### src/rtl/ahb_pkg.sv
// ahb_pkg: shared AHB-Lite encodings and the ahb_master_bridge FSM state type.
// Contents: HTRANS codes, HSIZE codes, HBURST/HPROT constants, bridge state enum
// and a helper that maps the core's 2-bit size field to an effective AHB size.
package ahb_pkg;

  localparam logic [1:0] HTRANS_IDLE   = 2'b00;
  localparam logic [1:0] HTRANS_BUSY   = 2'b01;
  localparam logic [1:0] HTRANS_NONSEQ = 2'b10;
  localparam logic [1:0] HTRANS_SEQ    = 2'b11;

  localparam logic [2:0] HSIZE_BYTE = 3'b000;
  localparam logic [2:0] HSIZE_HALF = 3'b001;
  localparam logic [2:0] HSIZE_WORD = 3'b010;

  localparam logic [2:0] HBURST_SINGLE = 3'b000;
  localparam logic [3:0] HPROT_DEFAULT = 4'b0011;

  typedef enum logic [1:0] {
    StIdle,
    StAddr,
    StData,
    StDone
  } bridge_state_e;

  // Size code 11 has no sub-word meaning on a 32-bit bus; treat it as a word.
  function automatic logic [1:0] eff_size(input logic [1:0] size);
    return (size == 2'b11) ? HSIZE_WORD[1:0] : size;
  endfunction

endpackage

### src/rtl/ahb_lane_steer.sv
// ahb_lane_steer: combinational byte-lane steering for a 32-bit AHB master.
// Request side: aligns the address to the access size and replicates write data
// across the lanes. Response side: extracts the addressed byte/halfword from the
// read bus, right-justified and zero-extended.
// Ports:
//   req_size, req_addr, req_wdata  in   core-side size, address, write data
//   aligned_addr, lane_wdata       out  AHB address and lane-replicated data
//   rsp_size, rsp_addr_lo          in   size and low address bits of the transfer
//   rsp_rdata                      in   raw HRDATA
//   rsp_data                       out  extracted, zero-extended read data
module ahb_lane_steer
  import ahb_pkg::*;
(
  input  logic [1:0]  req_size,
  input  logic [31:0] req_addr,
  input  logic [31:0] req_wdata,
  output logic [31:0] aligned_addr,
  output logic [31:0] lane_wdata,
  input  logic [1:0]  rsp_size,
  input  logic [1:0]  rsp_addr_lo,
  input  logic [31:0] rsp_rdata,
  output logic [31:0] rsp_data
);

  always_comb begin
    aligned_addr = req_addr;
    lane_wdata   = req_wdata;
    case (eff_size(req_size))
      2'b00: begin
        aligned_addr = req_addr;
        lane_wdata   = {4{req_wdata[7:0]}};
      end
      2'b01: begin
        aligned_addr = {req_addr[31:1], 1'b0};
        lane_wdata   = {2{req_wdata[15:0]}};
      end
      default: begin
        aligned_addr = {req_addr[31:2], 2'b00};
        lane_wdata   = req_wdata;
      end
    endcase
  end

  always_comb begin
    rsp_data = rsp_rdata;
    case (eff_size(rsp_size))
      2'b00: begin
        unique case (rsp_addr_lo)
          2'd0:    rsp_data = {24'h0, rsp_rdata[7:0]};
          2'd1:    rsp_data = {24'h0, rsp_rdata[15:8]};
          2'd2:    rsp_data = {24'h0, rsp_rdata[23:16]};
          default: rsp_data = {24'h0, rsp_rdata[31:24]};
        endcase
      end
      2'b01: begin
        rsp_data = rsp_addr_lo[1] ? {16'h0, rsp_rdata[31:16]} : {16'h0, rsp_rdata[15:0]};
      end
      default: rsp_data = rsp_rdata;
    endcase
  end

endmodule

### src/rtl/ahb_master_bridge.sv
// ahb_master_bridge: converts the core's single-transfer request port into
// AHB-Lite master signalling, one outstanding transfer at a time.
// Optional feature macro: AHB_BRIDGE_ERR_EN (adds ahb_err, zeroes read data on
// ERROR responses). Without it, ERROR responses complete like OKAY.
// Ports:
//   clk, rst                     clock, synchronous active-high reset
//   ahb_en/ahb_wr_en/ahb_addr/ahb_wr_data/ahb_data_size   core request
//   ahb_rd_data/ahb_rd_vld/ahb_busy (/ahb_err)            core response
//   HADDR/HTRANS/HWRITE/HSIZE/HBURST/HPROT/HWDATA         AHB master outputs
//   HRDATA/HREADY/HRESP                                   AHB slave response
module ahb_master_bridge
  import ahb_pkg::*;
(
  input  logic        clk,
  input  logic        rst,
  input  logic        ahb_en,
  input  logic        ahb_wr_en,
  input  logic [31:0] ahb_addr,
  input  logic [31:0] ahb_wr_data,
  input  logic [1:0]  ahb_data_size,
  output logic [31:0] ahb_rd_data,
  output logic        ahb_rd_vld,
  output logic        ahb_busy,
`ifdef AHB_BRIDGE_ERR_EN
  output logic        ahb_err,
`endif
  output logic [31:0] HADDR,
  output logic [1:0]  HTRANS,
  output logic        HWRITE,
  output logic [2:0]  HSIZE,
  output logic [2:0]  HBURST,
  output logic [3:0]  HPROT,
  output logic [31:0] HWDATA,
  input  logic [31:0] HRDATA,
  input  logic        HREADY,
  input  logic        HRESP
);

  bridge_state_e state_q, state_d;
  logic [31:0]   haddr_q, haddr_d;
  logic [1:0]    htrans_q, htrans_d;
  logic          hwrite_q, hwrite_d;
  logic [2:0]    hsize_q, hsize_d;
  logic [31:0]   hwdata_q, hwdata_d;
  logic [31:0]   rd_data_q, rd_data_d;
  logic          rd_vld_q, rd_vld_d;
  logic          busy_q, busy_d;

  logic [31:0]   aligned_addr;
  logic [31:0]   lane_wdata;
  logic [31:0]   rsp_data;

`ifdef AHB_BRIDGE_ERR_EN
  logic          err_q, err_d;
  assign ahb_err = err_q;
`else
  logic          unused_hresp;
  assign unused_hresp = HRESP;
`endif

  // Read extraction uses the registered HADDR/HSIZE: alignment never touches
  // the address bits that select the lane for the given size.
  ahb_lane_steer u_lane_steer (
    .req_size     (ahb_data_size),
    .req_addr     (ahb_addr),
    .req_wdata    (ahb_wr_data),
    .aligned_addr (aligned_addr),
    .lane_wdata   (lane_wdata),
    .rsp_size     (hsize_q[1:0]),
    .rsp_addr_lo  (haddr_q[1:0]),
    .rsp_rdata    (HRDATA),
    .rsp_data     (rsp_data)
  );

  always_comb begin
    state_d   = state_q;
    haddr_d   = haddr_q;
    htrans_d  = HTRANS_IDLE;
    hwrite_d  = hwrite_q;
    hsize_d   = hsize_q;
    hwdata_d  = hwdata_q;
    rd_data_d = rd_data_q;
    rd_vld_d  = 1'b0;
    busy_d    = busy_q;
`ifdef AHB_BRIDGE_ERR_EN
    err_d     = 1'b0;
`endif
    unique case (state_q)
      StIdle, StDone: begin
        state_d = StIdle;
        if (ahb_en) begin
          state_d  = StAddr;
          haddr_d  = aligned_addr;
          htrans_d = HTRANS_NONSEQ;
          hwrite_d = ahb_wr_en;
          hsize_d  = {1'b0, eff_size(ahb_data_size)};
          hwdata_d = lane_wdata;
          busy_d   = 1'b1;
        end
      end
      StAddr: begin
        htrans_d = HTRANS_NONSEQ;
        if (HREADY) begin
          state_d  = StData;
          htrans_d = HTRANS_IDLE;
        end
      end
      StData: begin
        if (HREADY) begin
          state_d = StDone;
          busy_d  = 1'b0;
          if (!hwrite_q) begin
            rd_vld_d  = 1'b1;
`ifdef AHB_BRIDGE_ERR_EN
            rd_data_d = HRESP ? 32'h0 : rsp_data;
`else
            rd_data_d = rsp_data;
`endif
          end
`ifdef AHB_BRIDGE_ERR_EN
          err_d = HRESP;
`endif
        end
      end
      default: state_d = StIdle;
    endcase
  end

  always_ff @(posedge clk) begin
    if (rst) begin
      state_q   <= StIdle;
      haddr_q   <= 32'h0;
      htrans_q  <= HTRANS_IDLE;
      hwrite_q  <= 1'b0;
      hsize_q   <= HSIZE_BYTE;
      hwdata_q  <= 32'h0;
      rd_data_q <= 32'h0;
      rd_vld_q  <= 1'b0;
      busy_q    <= 1'b0;
`ifdef AHB_BRIDGE_ERR_EN
      err_q     <= 1'b0;
`endif
    end else begin
      state_q   <= state_d;
      haddr_q   <= haddr_d;
      htrans_q  <= htrans_d;
      hwrite_q  <= hwrite_d;
      hsize_q   <= hsize_d;
      hwdata_q  <= hwdata_d;
      rd_data_q <= rd_data_d;
      rd_vld_q  <= rd_vld_d;
      busy_q    <= busy_d;
`ifdef AHB_BRIDGE_ERR_EN
      err_q     <= err_d;
`endif
    end
  end

  assign HADDR       = haddr_q;
  assign HTRANS      = htrans_q;
  assign HWRITE      = hwrite_q;
  assign HSIZE       = hsize_q;
  assign HBURST      = HBURST_SINGLE;
  assign HPROT       = HPROT_DEFAULT;
  assign HWDATA      = hwdata_q;
  assign ahb_rd_data = rd_data_q;
  assign ahb_rd_vld  = rd_vld_q;
  assign ahb_busy    = busy_q;

endmodule

### config.mk
export PLATFORM = ihp-sg13g2
export DESIGN_NAME = ahb_master_bridge
export DESIGN_NICKNAME = d
export VERILOG_FILES = /design/src/rtl/ahb_pkg.sv /design/src/rtl/ahb_lane_steer.sv /design/src/rtl/ahb_master_bridge.sv
export SDC_FILE = /design/constraint.sdc
export NUM_CORES = 1
export LEC_CHECK = 0
export BUFFER_PORTS_ARGS = -buffer_cell sg13g2_buf_1
export CORE_ASPECT_RATIO = 0.7
export CORE_MARGIN = 25
export CORE_UTILIZATION = 51
export CTS_CLUSTER_DIAMETER = 60
export DETAILED_ROUTE_END_ITERATION = 8
export PLACE_DENSITY = 0.88
export SYNTH_ARGS = -nofsm -noshare
export SYNTH_HDL_FRONTEND = slang
export SYNTH_SLANG_ARGS = --single-unit
### constraint.sdc
create_clock -name clk -period 1.35 [get_ports clk]
set_clock_uncertainty 0.1 [all_clocks]
set_input_delay 0.2025 -clock clk [delete_from_list [all_inputs] [get_ports clk]]
set_output_delay 0.2025 -clock clk [all_outputs]
set_load 0.03 [all_outputs]
Word level (Yosys, flattened, before mapping)
Cells that the tools add are included.
{"block": "classes", "n_addsub": 0, "n_mul": 0, "div_mod_pow": 0, "magnitude_cmp": 0, "eq_ne": 12, "shift": 0, "muxes": 18, "bitwise": 3, "n_reduce_logical": 11}
{"cell": "32-bit one-hot mux with 2 select lines", "count": 2}
{"cell": "8-bit one-hot mux with 3 select lines", "count": 1}
{"cell": "16-bit two-way mux", "count": 1}
{"cell": "2-bit two-way mux", "count": 6}
{"cell": "2-bit equality test, second input constant", "count": 5}
{"cell": "2-bit by 1-bit equality test with 1-bit output, second input constant", "count": 4}
{"cell": "2-bit zero test", "count": 4}
{"cell": "2-bit one-hot mux with 2 select lines", "count": 2}
{"cell": "2-bit != test, second input constant", "count": 3}
{"cell": "2-bit one-hot mux with 3 select lines", "count": 1}
{"cell": "3-bit AND reduction", "count": 2}
{"cell": "1-bit two-way mux", "count": 4}
{"cell": "2-bit AND reduction", "count": 2}
{"cell": "1-bit NOT", "count": 3}
{"cell": "3-bit OR reduction", "count": 1}
{"cell": "1-bit one-hot mux with 2 select lines", "count": 1}
{"cell": "2-bit nonzero test", "count": 1}
{"cell": "2-bit OR reduction", "count": 1}
{"block": "totals", "register_bits": 105, "latchBits": 0, "mem_bits_rw": 0, "romBits": 0, "inputBits": 104, "mem_count": 0}

Logic depth before layout (Yosys ltp)
Gate-level depths: netlist of run 1.
{"block": "depth", "word_depth": 4, "mapped_depth": 8}

Hierarchy
From an unflattened synthesis of run 1, not the netlist that was laid out.
{"block": "hier_totals", "hier_cells": 685, "area_unflattened_um2": 10603.0}
{"module": "ahb_master_bridge", "n_inst": 1, "cells_each": 493, "area_per_inst_um2": 8554.9}
{"module": "ahb_lane_steer", "n_inst": 1, "cells_each": 192, "area_per_inst_um2": 2048.1}

Worst setup path before layout of run 1
OpenSTA, ideal clock, no wires.
{"block": "synth_timing", "kind": "register -> register", "from": "reg haddr_q[1], in the netlist HADDR[1]", "to": "reg rd_data_q[14], in the netlist ahb_rd_data[14]", "setup_ps": 126, "t_arrival_ps": 873, "required_time_ps": 1124, "path_slack_ps": 252, "stages_incl_launch_ff": 7, "period_less_slack_ps": 1098, "cell_sequence": "dfrbpq_1 > buf_2 > buf_2 > nor2b_1 > a21o_1 > a221oi_1 > nor3_1"}
{"block": "synth_between", "elab_chain_len": 2}
{"element": "from (decl)", "line": "ahb_master_bridge.sv:40", "rtl": "logic [31:0] haddr_q, haddr_d;"}
{"element": "from (signal assigned)", "line": "ahb_master_bridge.sv:145", "rtl": "haddr_q <= haddr_d;"}
{"element": "16-bit two-way mux", "line": "ahb_lane_steer.sv:56", "rtl": "rsp_data = rsp_addr_lo[1] ? {16'h0, rsp_rdata[31:16]} : {16'h0, rsp_rdata[15:0]};"}
{"element": "32-bit one-hot mux with 2 select lines", "line": "ahb_lane_steer.sv:46", "rtl": "case (eff_size(rsp_size))"}
{"element": "to (signal assigned)", "line": "ahb_master_bridge.sv:150", "rtl": "rd_data_q <= rd_data_d;"}
{"element": "to (decl)", "line": "ahb_master_bridge.sv:45", "rtl": "logic [31:0] rd_data_q, rd_data_d;"}
Every way passes these cells.
A chain may end at the register's enable or synchronous reset.

Final worst setup path of run 1
{"block": "layout_timing", "from": "reg state_q[1]", "to": "reg haddr_q[19], in the netlist HADDR[19]"}
{"block": "layout_between", "elab_chain_len": 3, "elab_cells_between_ends": 4, "cone_classes": "eq/ne (1); reduce/logical (3)"}
{"element": "from (decl)", "line": "ahb_master_bridge.sv:39", "rtl": "bridge_state_e state_q, state_d;"}
{"element": "from (signal assigned)", "line": "ahb_master_bridge.sv:131", "rtl": "state_q <= StIdle;"}
{"element": "from (signal assigned)", "line": "ahb_master_bridge.sv:144", "rtl": "state_q <= state_d;"}
{"element": "2-bit equality test / 2-bit zero test (equally long branches)", "line": "ahb_master_bridge.sv:88", "rtl": "unique case (state_q)"}
{"element": "2-bit OR reduction *", "line": "ahb_master_bridge.sv:88"}
{"element": "2-bit AND reduction (no source line) *"}
Mark *: on every way between the ends. The rest lies on a longest branch, timed or not.

==> results of run 1 <==
[power breakdown]
part	switching (W)	internal, W	total (W)
Combinational	0.000649	0.000391	0.00104
Sequential	0.0000711	0.00440	0.00448
Clock	0.000912	0.00179	0.00270
[final timing paths]
| kind | slack (ns) | start | to | cells past startpoint |
|---|---|---|---|---|
| hold reg to reg | 0.18 | ahb_rd_data[16] | ahb_rd_data[16] | 2 |
| hold / removal | 0.02 | HRDATA[27] | ahb_rd_data[27] | 3 |
| setup reg to reg | 0.08 | state_q[1] | HADDR[19] | 7 |
| setup / recovery | 0.08 | state_q[1] | HADDR[19] | 7 |
[cells in the mapped netlist]
| library cell | instances |
|---|---|
| sg13g2_a21o_1 | 16 |
| sg13g2_a21oi_1 | 64 |
| sg13g2_a21oi_2 | 1 |
| sg13g2_a221oi_1 | 18 |
| sg13g2_a22oi_1 | 8 |
| sg13g2_and2_1 | 5 |
| sg13g2_and3_1 | 1 |
| sg13g2_buf_1 | 30 |
| sg13g2_buf_2 | 10 |
| sg13g2_buf_4 | 4 |
| sg13g2_buf_8 | 10 |
| sg13g2_dfrbpq_1 | 104 |
| sg13g2_inv_1 | 30 |
| sg13g2_mux2_1 | 36 |
| sg13g2_nand2_1 | 117 |
| sg13g2_nand2b_1 | 4 |
| sg13g2_nand3_1 | 1 |
| sg13g2_nand3b_1 | 3 |
| sg13g2_nor2_1 | 41 |
| sg13g2_nor2b_1 | 13 |
| sg13g2_nor2b_2 | 2 |
| sg13g2_nor3_1 | 24 |
| sg13g2_o21ai_1 | 21 |
| sg13g2_or3_1 | 1 |
| sg13g2_tiehi | 1 |
| sg13g2_tielo | 1 |
[logic make-up (layout without fill, tap and decap cells)]
kind of cell	count (synthesis)	in the layout	share of synthesized area, %
flops	104	104	53.5
other cells	2	113	0.152
mux	36	36	6.86
simple gates	212	212	17.4
buf+inv	84	368	8.04
compound gates	128	128	14.0
[registers in the layout (all words and copies together) (netlist names)]
register / cells
HADDR: 32
HSIZE: 2
HTRANS: 1
HWDATA: 32
HWRITE: 1
ahb_busy: 1
ahb_rd_data: 32
ahb_rd_vld: 1
state_q: 2
[metal layers]
layer	vias up	GRT usage (%)	share of wire (%)
Metal5	-	0	0.16
Metal4	2	0.524	6.2
Metal3	253	15.7	42
Metal2	2385	27.1	52
Metal1	2649	-	-
[placed cells by master (no fill, tap or decap)]
master                count
sg13g2_nand2b_1           2
sg13g2_buf_4              3
sg13g2_buf_2             14
sg13g2_a21o_1            16
sg13g2_dlygate4sd3_1     38
sg13g2_a221oi_1          18
sg13g2_a21oi_1           63
sg13g2_nor2b_2            3
sg13g2_and2_1             5
sg13g2_nor2_1            41
sg13g2_tiehi            106
sg13g2_dfrbpq_2           2
sg13g2_and3_2             1
sg13g2_mux2_1            36
sg13g2_nor2b_1           12
sg13g2_buf_8              3
sg13g2_nand3_1            1
sg13g2_buf_16            16
sg13g2_tielo              7
sg13g2_a22oi_1            8
sg13g2_nand2_1          117
sg13g2_nor3_1            24
sg13g2_buf_1            256
sg13g2_a21oi_2            2
sg13g2_o21ai_1           21
sg13g2_nand3b_1           3
sg13g2_inv_1             38
sg13g2_or3_1              1
sg13g2_dfrbpq_1         102
sg13g2_nand2b_2           2
[critical path, delay by kind of cell, from the launching register on]
family	cells	cell delay, ns
AO/OA/AOI/OAI	1	0.12
flip-flops	1	0.21
buffers and inverters	3	0.38
AND/OR/NAND/NOR	3	0.31
[area by class of cell]
cell class	instances	area [µm²]
Tie cell	113	820
Sequential cell	104	5100
Multi-Input combinational cell	376	3670
Clock inverter	8	43.5
Timing Repair Buffer	313	2700
Inverter	30	163
Fill cell	797	4590
Clock buffer	17	749
[per-stage QoR]
stage	utilization (%)	worst slack, ns	TNS [ns]
floorplan	-	0.252	0
global placement	66.0	0.133	0
detailed placement	66.1	-0.143	-0.937
CTS	74.1	0.0493	0
global route	74.2	-0.00870	-0.0138
finish	74.2	0.0822	0
[repair_timing]
item	4_1_cts	5_1_grt
pin swaps	0	0
gates cloned	0	0
resized for setup	3	8
hold buffers	38	0
setup endpoints to repair	8	26
setup buffers	0	0
hold endpoints to repair	38	0
==> run summary, run 1 <==
The H-tree was split into 4 levels. Data arrives at the worst endpoint at 1.32 ns. The post-detailed-route count of antenna-violating nets was 0. Remaining global-route overflow: 0. TritonCTS built the clock tree. The critical path class is reg -> reg.

The gate count after technology mapping was 566. Placed wire-length estimate: 21100 µm. The tools report the number of iterations in the first detailed-routing pass as 4. Cell repeated most along the worst path: sg13g2_buf_2. The number of ports placed on the die boundary was 215; the total number of clock tree sinks was 104. The repair_antennas step left the layout with diodes totalling 0.

Entering global routing, the biggest net connects 17 pins. The maximum single-stage delay on the critical path is 0.21 ns. Hold slack: 0.0234 ns.

The flow ran to the end, but the final reports show violations. The placed instances occupy a cell area of 11800 µm². After layout, the design draws a total of 0.00822 W. The synthesized netlist occupies a cell area of 9530 µm². The total Metal3 wirelength after detailed routing is 11700 µm. VDD sags by at most 21000 µV.

The max-capacitance violation count came out at 0. The first global-routing pass estimated 40500 µm of wire. Across the placement rows, the number of tap cells is 0. The detailed-route wire length per cell was 29.1 µm; the number of register bits inferred by synthesis was 104. Compared with the post-synthesis result, the final layout area differs by 39.0%. The design area came out at 13200 µm². In the final routing, the length of wire on Metal2 measures 14400 µm. The number of DRC markers in iteration 0 was 401; the core region area was 17800 µm². For this run, the register share of the synthesized area comes to 53.5%. Routability-driven placement finished with a final weighted congestion of 0.605. The share of the cycle needed by the critical path after routing was 93.9%. The routed wire length was 27900 µm. The tree is rooted in a sg13g2_buf_8. The analysis attributes to cell leakage a power of 372 nW. Yosys attributes the largest share of cell area to sg13g2_dfrbpq_1, sg13g2_nand2_1, sg13g2_mux2_1.

The routed layout has 5289 vias. The normalized max-slew margin is 86.9%. Clock tree synthesis inserted a total of 17 buffers.

The launching element type of the critical path was a flop. Setup violations remaining at the end of the flow were counted as 0. The max-slew violation count is 0, and the clock-pin transition on the worst setup and hold timing paths is 0.03 ns.

Count of cell types in the netlist: 26. Via count of the first global-routing pass: 5301. The routed design uses 1730 µm of Metal4 wire.

Of all cell types, the one taking the most synthesized area is sg13g2_dfrbpq_1. The starting utilization of the core area is 53.4%, and the portion of synthesized cell area occupied by the leading cell type is 53.5%. The net count of the finished layout is 1059. The run gives 0 as the initial antenna violation count. The count of standard-cell rows came out at 29. The critical path goes through nand2b_2 > nand3_1 > buf_8 > buf_2 > buf_2 > nand2_1 > a21oi_1. The average instance in the mapped netlist occupies 16.8 µm². The global-route usage over all layers is 10.5%. The floorplan die height was 164 µm; the non-filler instance count after layout was 961.

The worst setup path is captured at a flop. The post-route DRC violation count is 0. For the number of placed cells counting well taps, the log shows 899.

The slowest stage of the critical path is the sg13g2_dfrbpq_2 cell. The warning count from the yosys run came out at 1. The number of max-fanout violations in the final report was 1. The checks that failed: fanout limit.

The worst path in the final design needs a cycle of 1.27 ns, including I/O delays and setup. The power density normalized to cell area came out at 621 nW/µm². At the worst endpoint, the required time is 1.40 ns. The worst min-delay path category was in -> reg.

Measured along the x axis, the die boundary spans 213 µm. At the pin with the least slew margin, the transition time is 0.328 ns. The area enclosed by the die boundary is 35100 µm², and the maximum buffer depth of the clock tree is 2. The ratio of routed vias to standard cells came out at 5.50.

The later-pin clock latency in the skew report is 0.29 ns. The count of buffers added on input and output ports is 204. Along the worst path, the maximum fanout reaches 8. The number of failing hold endpoints at the final stage was 0; the fraction of layout cells with a size suffix above 1 was 4.79%. Derived from the worst setup path, the maximum achievable clock frequency is 789 MHz.
(Power assumes the default switching activity.)
==> inputs of run 2 (changes only) <==
--- a/config.mk
+++ b/config.mk
@@ -6,7 +6,7 @@
 export NUM_CORES = 1
 export LEC_CHECK = 0
 export BUFFER_PORTS_ARGS = -buffer_cell sg13g2_buf_1
-export CORE_ASPECT_RATIO = 0.7
+export CORE_ASPECT_RATIO = 1.4
 export CORE_MARGIN = 25
 export CORE_UTILIZATION = 51
 export CTS_CLUSTER_DIAMETER = 60
==> run summary, run 2 (synthesis gave the netlist of run 1 again) <==
The flow ran to the end, but the final reports show violations. The final reports fail on fanout limit. The launching element type of the critical path was a flop. The measured slew at the worst slew-check pin was 0.312 ns (-0.0155 ns); the number of ports placed on the die boundary was 215 (unchanged). The starting utilization of the core area was 52.3% (-1.1 points). The core region area is 18200 µm² (+2.1%), and the number of placed cells counting well taps is 894 (-0.56%).

The run gives 20700 µm (-2.0%) as the placed wire-length estimate. The detailed-route wire length per cell came out at 29.4 µm (+1.3%). The number of failing hold endpoints at the final stage is 0 (unchanged), and the cell count of the worst hold path is 3 (unchanged).

STA classifies the critical path endpoint as a flop. The routed length on Metal4 was 2120 µm (+22%). Clock-pin transition on the worst setup and hold timing paths: 0.03 ns (about the same). The Metal2 layer wirelength in the final routing was 14600 µm (+1.2%); the pin count of the biggest net entering global routing was 17 (unchanged). Worst setup slack after layout: 0.0666 ns (-0.0156 ns).

The number of levels the H-tree was split into is 4 (unchanged). The time the final worst path needs with I/O delays and setup is 1.28 ns (+0.0156 ns), and the area used by multi-input combinational logic is 3660 µm² (-0.25%). The logs give 35000 µm² (about the same) for the area enclosed by the die boundary and 755 (-5.3%) for the fill cell instance count of the final layout. The maximum fanout along the worst path works out to 8 (unchanged).

The well tap count was 0 (unchanged). In the layout the commonest cells are sg13g2_buf_1, sg13g2_nand2_1, sg13g2_tiehi. For the total Metal3 wirelength after detailed routing, the log shows 11600 µm (-1.1%). The routed wire length came out at 28300 µm (+1.4%). For the number of CTS-inserted buffers, the log shows 17 (unchanged). The setup path with the least slack is of type reg -> reg. The via count came out at 5395 (+2.0%). The worst setup slack after placement was -0.125 ns (+0.0180 ns); the count of standard-cell rows was 42 (+45%). The area growth from synthesis to layout is 39.6%, and the max-slew violation count is 0 (unchanged). The power density normalized to cell area was 619 nW/µm² (-0.31%).

The share of the cycle needed by the critical path after routing came out at 95.1% (+1.2 points). The quantity of I/O buffers inserted on ports was 204 (unchanged); the non-filler instance count after layout was 962 (+0.10%). Number of max-fanout violations in the final report: 1 (unchanged). The logs give 0.587 (-3.1%) for the global placement routability congestion and 104 (unchanged) for the total number of clock tree sinks. The tools report the final-stage net count as 1060 (+0.094%). The horizontal die dimension was 166 µm (-22%).

The floorplan die height is 212 µm (+29%), and the fraction of layout cells with a size suffix above 1 is 4.57% (-0.21 points). The maximum buffer depth of the clock tree was 2 (unchanged); the wire length of the first global-routing pass was 40800 µm (+0.71%). The number of DRC markers in iteration 0 was 336 (-16%). The tools report the area used by sequential logic in the layout as 5100 µm² (about the same). The run gives 10300 µV (-51%) as the maximum vdd ir drop. The number of iterations in the first detailed-routing pass came out at 5 (+1). For the maximum operating frequency, the log shows 779 MHz (-1.2%). CTS placed an instance of sg13g2_buf_8 at the clock tree root. The via count of the first global-routing pass was 5308 (+0.13%); the remaining global-route overflow was 0 (unchanged). TritonCTS built the clock tree. The required time reported for the critical path endpoint is 1.40 ns (about the same), and the max-capacitance violation count is 0 (unchanged).

The logs give 0 (unchanged) for the post-detailed-route count of antenna-violating nets and 10.8% (+0.33 points) for the global-route usage over all layers. The instance area at placement was 11800 µm² (-0.31%); the ratio of routed vias to standard cells was 5.61 (+1.9%). The normalized max-slew margin came out at 87.6% (+0.62 points). The logs give 0.30 ns (about the same) for the later-pin clock latency in the skew report and 0 (unchanged) for the post-route DRC violation count. For the worst path arrival time, the log shows 1.34 ns (+0.02 ns). The tools report the initial antenna violation count as 0 (unchanged).

Static leakage: 408 nW (+9.6%). The path class of the tightest hold or removal check is in -> reg. The count of final setup violators was 0 (unchanged). The library cell used most frequently in the layout, excluding fill and tap cells, is sg13g2_buf_1.

The total inserted antenna cells is 0 (unchanged), and the design area is 13300 µm² (+0.43%). Length in cells of the worst reg-to-reg path: 7 (unchanged).
run 2: changes by cell type in the layout (fill, tap and decap cells not counted):
cell and change:
sg13g2_buf_4 +4, sg13g2_dfrbpq_1 +1, sg13g2_nor2b_2 -1, sg13g2_a21oi_1 +1
sg13g2_buf_2 -3, sg13g2_buf_1 -4, sg13g2_dlygate4sd3_1 +4, sg13g2_nor2b_1 +1
sg13g2_dfrbpq_2 -1, sg13g2_a21oi_2 -1
run 2: critical path, stage by stage, from the launching register on:
cell and delay (ns):
sg13g2_dfrbpq_1 0.22, sg13g2_nand2b_2 0.15, sg13g2_nand3_1 0.09, sg13g2_buf_4 0.12
sg13g2_buf_4 0.12, sg13g2_buf_4 0.12, sg13g2_nand2_1 0.09, sg13g2_a21oi_1 0.12
run 2: timing repair:
item / in CTS / in global routing
pin swaps: 0 / 0
endpoints found under the hold margin: 42 / 0
endpoints found under the setup margin: 9 / 40
setup buffers: 0 / 2
resized for setup: 2 / 10
hold buffers: 42 / 0
run 2: where the power goes:
part           total (W)  switching, W  internal [W]
combinational    0.00106      0.000656      0.000400
sequential       0.00447     0.0000690       0.00440
clock            0.00270      0.000907       0.00179
run 2: metal layers:
layer	vias up	part of all wire [%]	GRT usage [%]
Metal5	-	0	0
Metal1	2643	-	-
Metal3	296	41	15.2
Metal4	0	7.5	1.03
Metal2	2456	51	28.3
run 2: worst paths after layout:
kind	end	slack, ns	start
worst max register to register	HADDR[23]	0.07	state_q[1]
worst min register to register	ahb_rd_data[19]	0.18	ahb_rd_data[19]
worst max-delay path	HADDR[23]	0.07	state_q[1]
worst min-delay path	ahb_rd_data[18]	0.01	HRDATA[18]
run 2: area by class of cell:
cell class,count,area share [%]
sequential,104,38.3
multi-input combinational,376,27.5
timing repair buffer,314,20.8
tie,113,6.17
clock buffer,17,5.63
inverter,30,1.23
clock inverter,8,0.327
run 2: metrics by stage:
stage	hold WS [ns]	util, %	total power [W]	setup TNS [ns]
after floorplan	0.208	-	0.00513	0
after global placement	0.169	64.5	0.00540	0
after detailed placement	0.175	64.6	0.00542	-0.954
after CTS	0.00103	72.7	0.00819	0
after global routing	0.000530	73.0	0.00847	-0.000438
final	0.0133	73.0	0.00823	0
==> inputs of run 3 (changes only) <==
--- a/config.mk
+++ b/config.mk
@@ -9,6 +9,7 @@
 export CORE_ASPECT_RATIO = 1.4
 export CORE_MARGIN = 25
 export CORE_UTILIZATION = 51
+export CTS_BUF_LIST = sg13g2_buf_16
 export CTS_CLUSTER_DIAMETER = 60
 export DETAILED_ROUTE_END_ITERATION = 8
 export PLACE_DENSITY = 0.88
==> run summary, run 3 (synthesis gave the netlist of run 1 again) <==
The post-cts resize count is 1 (-1), and the post-detailed-route count of antenna-violating nets is 0 (unchanged). The number of iterations in the first detailed-routing pass is 5 (unchanged), and the quantity of I/O buffers inserted on ports is 204 (unchanged). For the pin count of the biggest net entering global routing, the log shows 17 (unchanged). The horizontal die dimension works out to 166 µm (unchanged). The clock tree root buffer cell was sg13g2_buf_16. For the core region area, the log shows 18200 µm² (unchanged). The run finished, with violations left.

The logs give 0 (-100%) for the quantity of hold-fixing buffers added after cts and 0.22 ns (-0.08 ns) for the later-pin clock latency in the skew report. The wire length of the first global-routing pass was 35800 µm (-12%). The worst path arrival time was 1.24 ns (-0.10 ns). The fraction of layout cells with a size suffix above 1 is 4.36% (-0.22 points), and the static leakage is 430 nW (+5.5%). The power density normalized to cell area came out at 646 nW/µm² (+4.4%). The count of final setup violators is 0 (unchanged), and the number of CTS-inserted buffers is 17 (unchanged).

Compared with the post-synthesis result, the final layout area differs by 32.1%. In the layout the commonest cells are sg13g2_buf_1, sg13g2_nand2_1, sg13g2_tiehi. The well tap count came out at 0 (unchanged). TritonCTS built the clock tree. The routed wire length is 24500 µm (-14%), and the global-route usage over all layers is 9.43% (-1.4 points). For the hold slack, the log shows 0.0543 ns (+0.0411 ns). The number of placed cells counting well taps is 894 (unchanged), and the maximum fanout along the worst path is 8 (unchanged).

The via count of the first global-routing pass was 4921 (-7.3%). The leading cell type in the layout, fill and taps excluded was sg13g2_buf_1. The detailed-route wire length per cell came out at 26.7 µm (-9.4%). STA classifies the critical path startpoint as a flop. The count of standard-cell rows was 42 (unchanged); the maximum vdd ir drop was 10200 µV (-0.84%).

The number of failing hold endpoints at the final stage is 0 (unchanged). The kind of end point of the critical path is a flop. The normalized max-slew margin was 87.4% (-0.13 points); the measured slew at the worst slew-check pin was 0.315 ns (+0.00321 ns). For the utilization after layout, the log shows 69.1% (-3.9 points). The share of the cycle needed by the critical path after routing came out at 92.9% (-2.1 points). The placed wire-length estimate is 20700 µm (unchanged).

Maximum buffer depth of the clock tree: 2 (unchanged). The critical path is of the reg -> reg type. The via count came out at 4831 (-10%). The required time reported for the critical path endpoint was 1.34 ns (-0.06 ns); the total inserted antenna cells was 0 (unchanged). The clock-pin transition on the worst setup and hold timing paths came out at 0.03 ns (about the same). For the post-CTS setup buffer count, the log shows 0 (unchanged). The run gives 0 (unchanged) as the max-slew violation count. The number of DRC markers in iteration 0 is 261 (-22%). Starting utilization of the core area: 52.3% (unchanged). The remaining global-route overflow was 0 (unchanged).

For the area enclosed by the die boundary, the log shows 35000 µm² (unchanged). Number of ports placed on the die boundary: 215 (unchanged). The post-route DRC violation count was 0 (unchanged); the maximum operating frequency was 797 MHz (+2.3%). The time the final worst path needs with I/O delays and setup is 1.25 ns (-0.0290 ns). The checks that failed: fanout limit.

Ratio of routed vias to standard cells: 5.26 (-6.2%). The tools report the global placement routability congestion as 0.587 (unchanged). The run gives 0 (unchanged) as the max-capacitance violation count.

The run gives 104 (unchanged) as the total number of clock tree sinks. The final-stage net count came out at 1016 (-4.2%). The number of levels the H-tree was split into was 4 (unchanged); the floorplan die height was 212 µm (unchanged). The non-filler instance count after layout was 918 (-4.6%). The initial antenna violation count is 0 (unchanged).

The number of max-fanout violations in the final report was 1 (unchanged). The min-delay analysis places its worst path in the category in -> reg.
==> run 3: cell count changes in the layout (fill, tap and decap cells not counted) <==
cell | before | now
sg13g2_and3_1 | 0 | 1
sg13g2_and3_2 | 1 | 0
sg13g2_buf_16 | 16 | 17
sg13g2_buf_2 | 11 | 12
sg13g2_buf_4 | 7 | 5
sg13g2_buf_8 | 3 | 1
sg13g2_dfrbpq_1 | 103 | 104
sg13g2_dfrbpq_2 | 1 | 0
sg13g2_dlygate4sd3_1 | 42 | 0
==> run 3: cell type report <==
class / instances / area, µm²
clock inverter: 8 / 43.5
tie: 113 / 820
fill: 838 / 5620
inverter: 30 / 163
multi-input combinational: 376 / 3660
timing repair buffer: 270 / 2030
sequential: 104 / 5090
clock buffer: 17 / 771
==> run 3: critical path, stage by stage, from the launching register on <==
cell and delay, ns:
sg13g2_dfrbpq_1 0.22, sg13g2_nand2b_2 0.16, sg13g2_nand3_1 0.09, sg13g2_buf_4 0.14, sg13g2_buf_2 0.14, sg13g2_buf_4 0.14, sg13g2_nand2_1 0.06, sg13g2_a21oi_1 0.07
==> run 3: power breakdown <==
| part | internal, W | total (W) | switching [W] |
|---|---|---|---|
| Clock | 0.00183 | 0.00272 | 0.000887 |
| Combinational | 0.000324 | 0.000937 | 0.000613 |
| Sequential | 0.00441 | 0.00447 | 0.0000624 |
| Total | 0.00657 | 0.00813 | 0.00156 |
==> run 3: path summary, 6_finish.rpt <==
kind                   start              end  slack (ns)  depth (start not counted)
min reg2reg  ahb_rd_data[19]  ahb_rd_data[19]        0.18                          2
max               state_q[0]        HADDR[26]         0.1                          7
max reg2reg       state_q[0]        HADDR[26]         0.1                          7
min              ahb_addr[7]         HADDR[7]        0.05                          3
==> run 3: through the flow <==
step | area, µm² | setup TNS (ns) | setup WS [ns] | total power [W]
floorplan | 10300 | 0 | 0.252 | 0.00513
finish | 12600 | 0 | 0.0956 | 0.00813
global placement | 11700 | 0 | 0.0850 | 0.00540
detailed placement | 11800 | -0.954 | -0.125 | 0.00542
CTS | 12600 | 0 | 0.00236 | 0.00815
global route | 12600 | -0.00512 | -0.00489 | 0.00837
==> run 3: per-layer routing <==
layer / part of all wire [%] / wire, µm / GRT usage, %
Metal2: 52 / 12700 / 24.3
Metal4: 4.0 / 987 / 0.127
Metal3: 44 / 10800 / 14.2
Metal5: 0 / 0 / 0
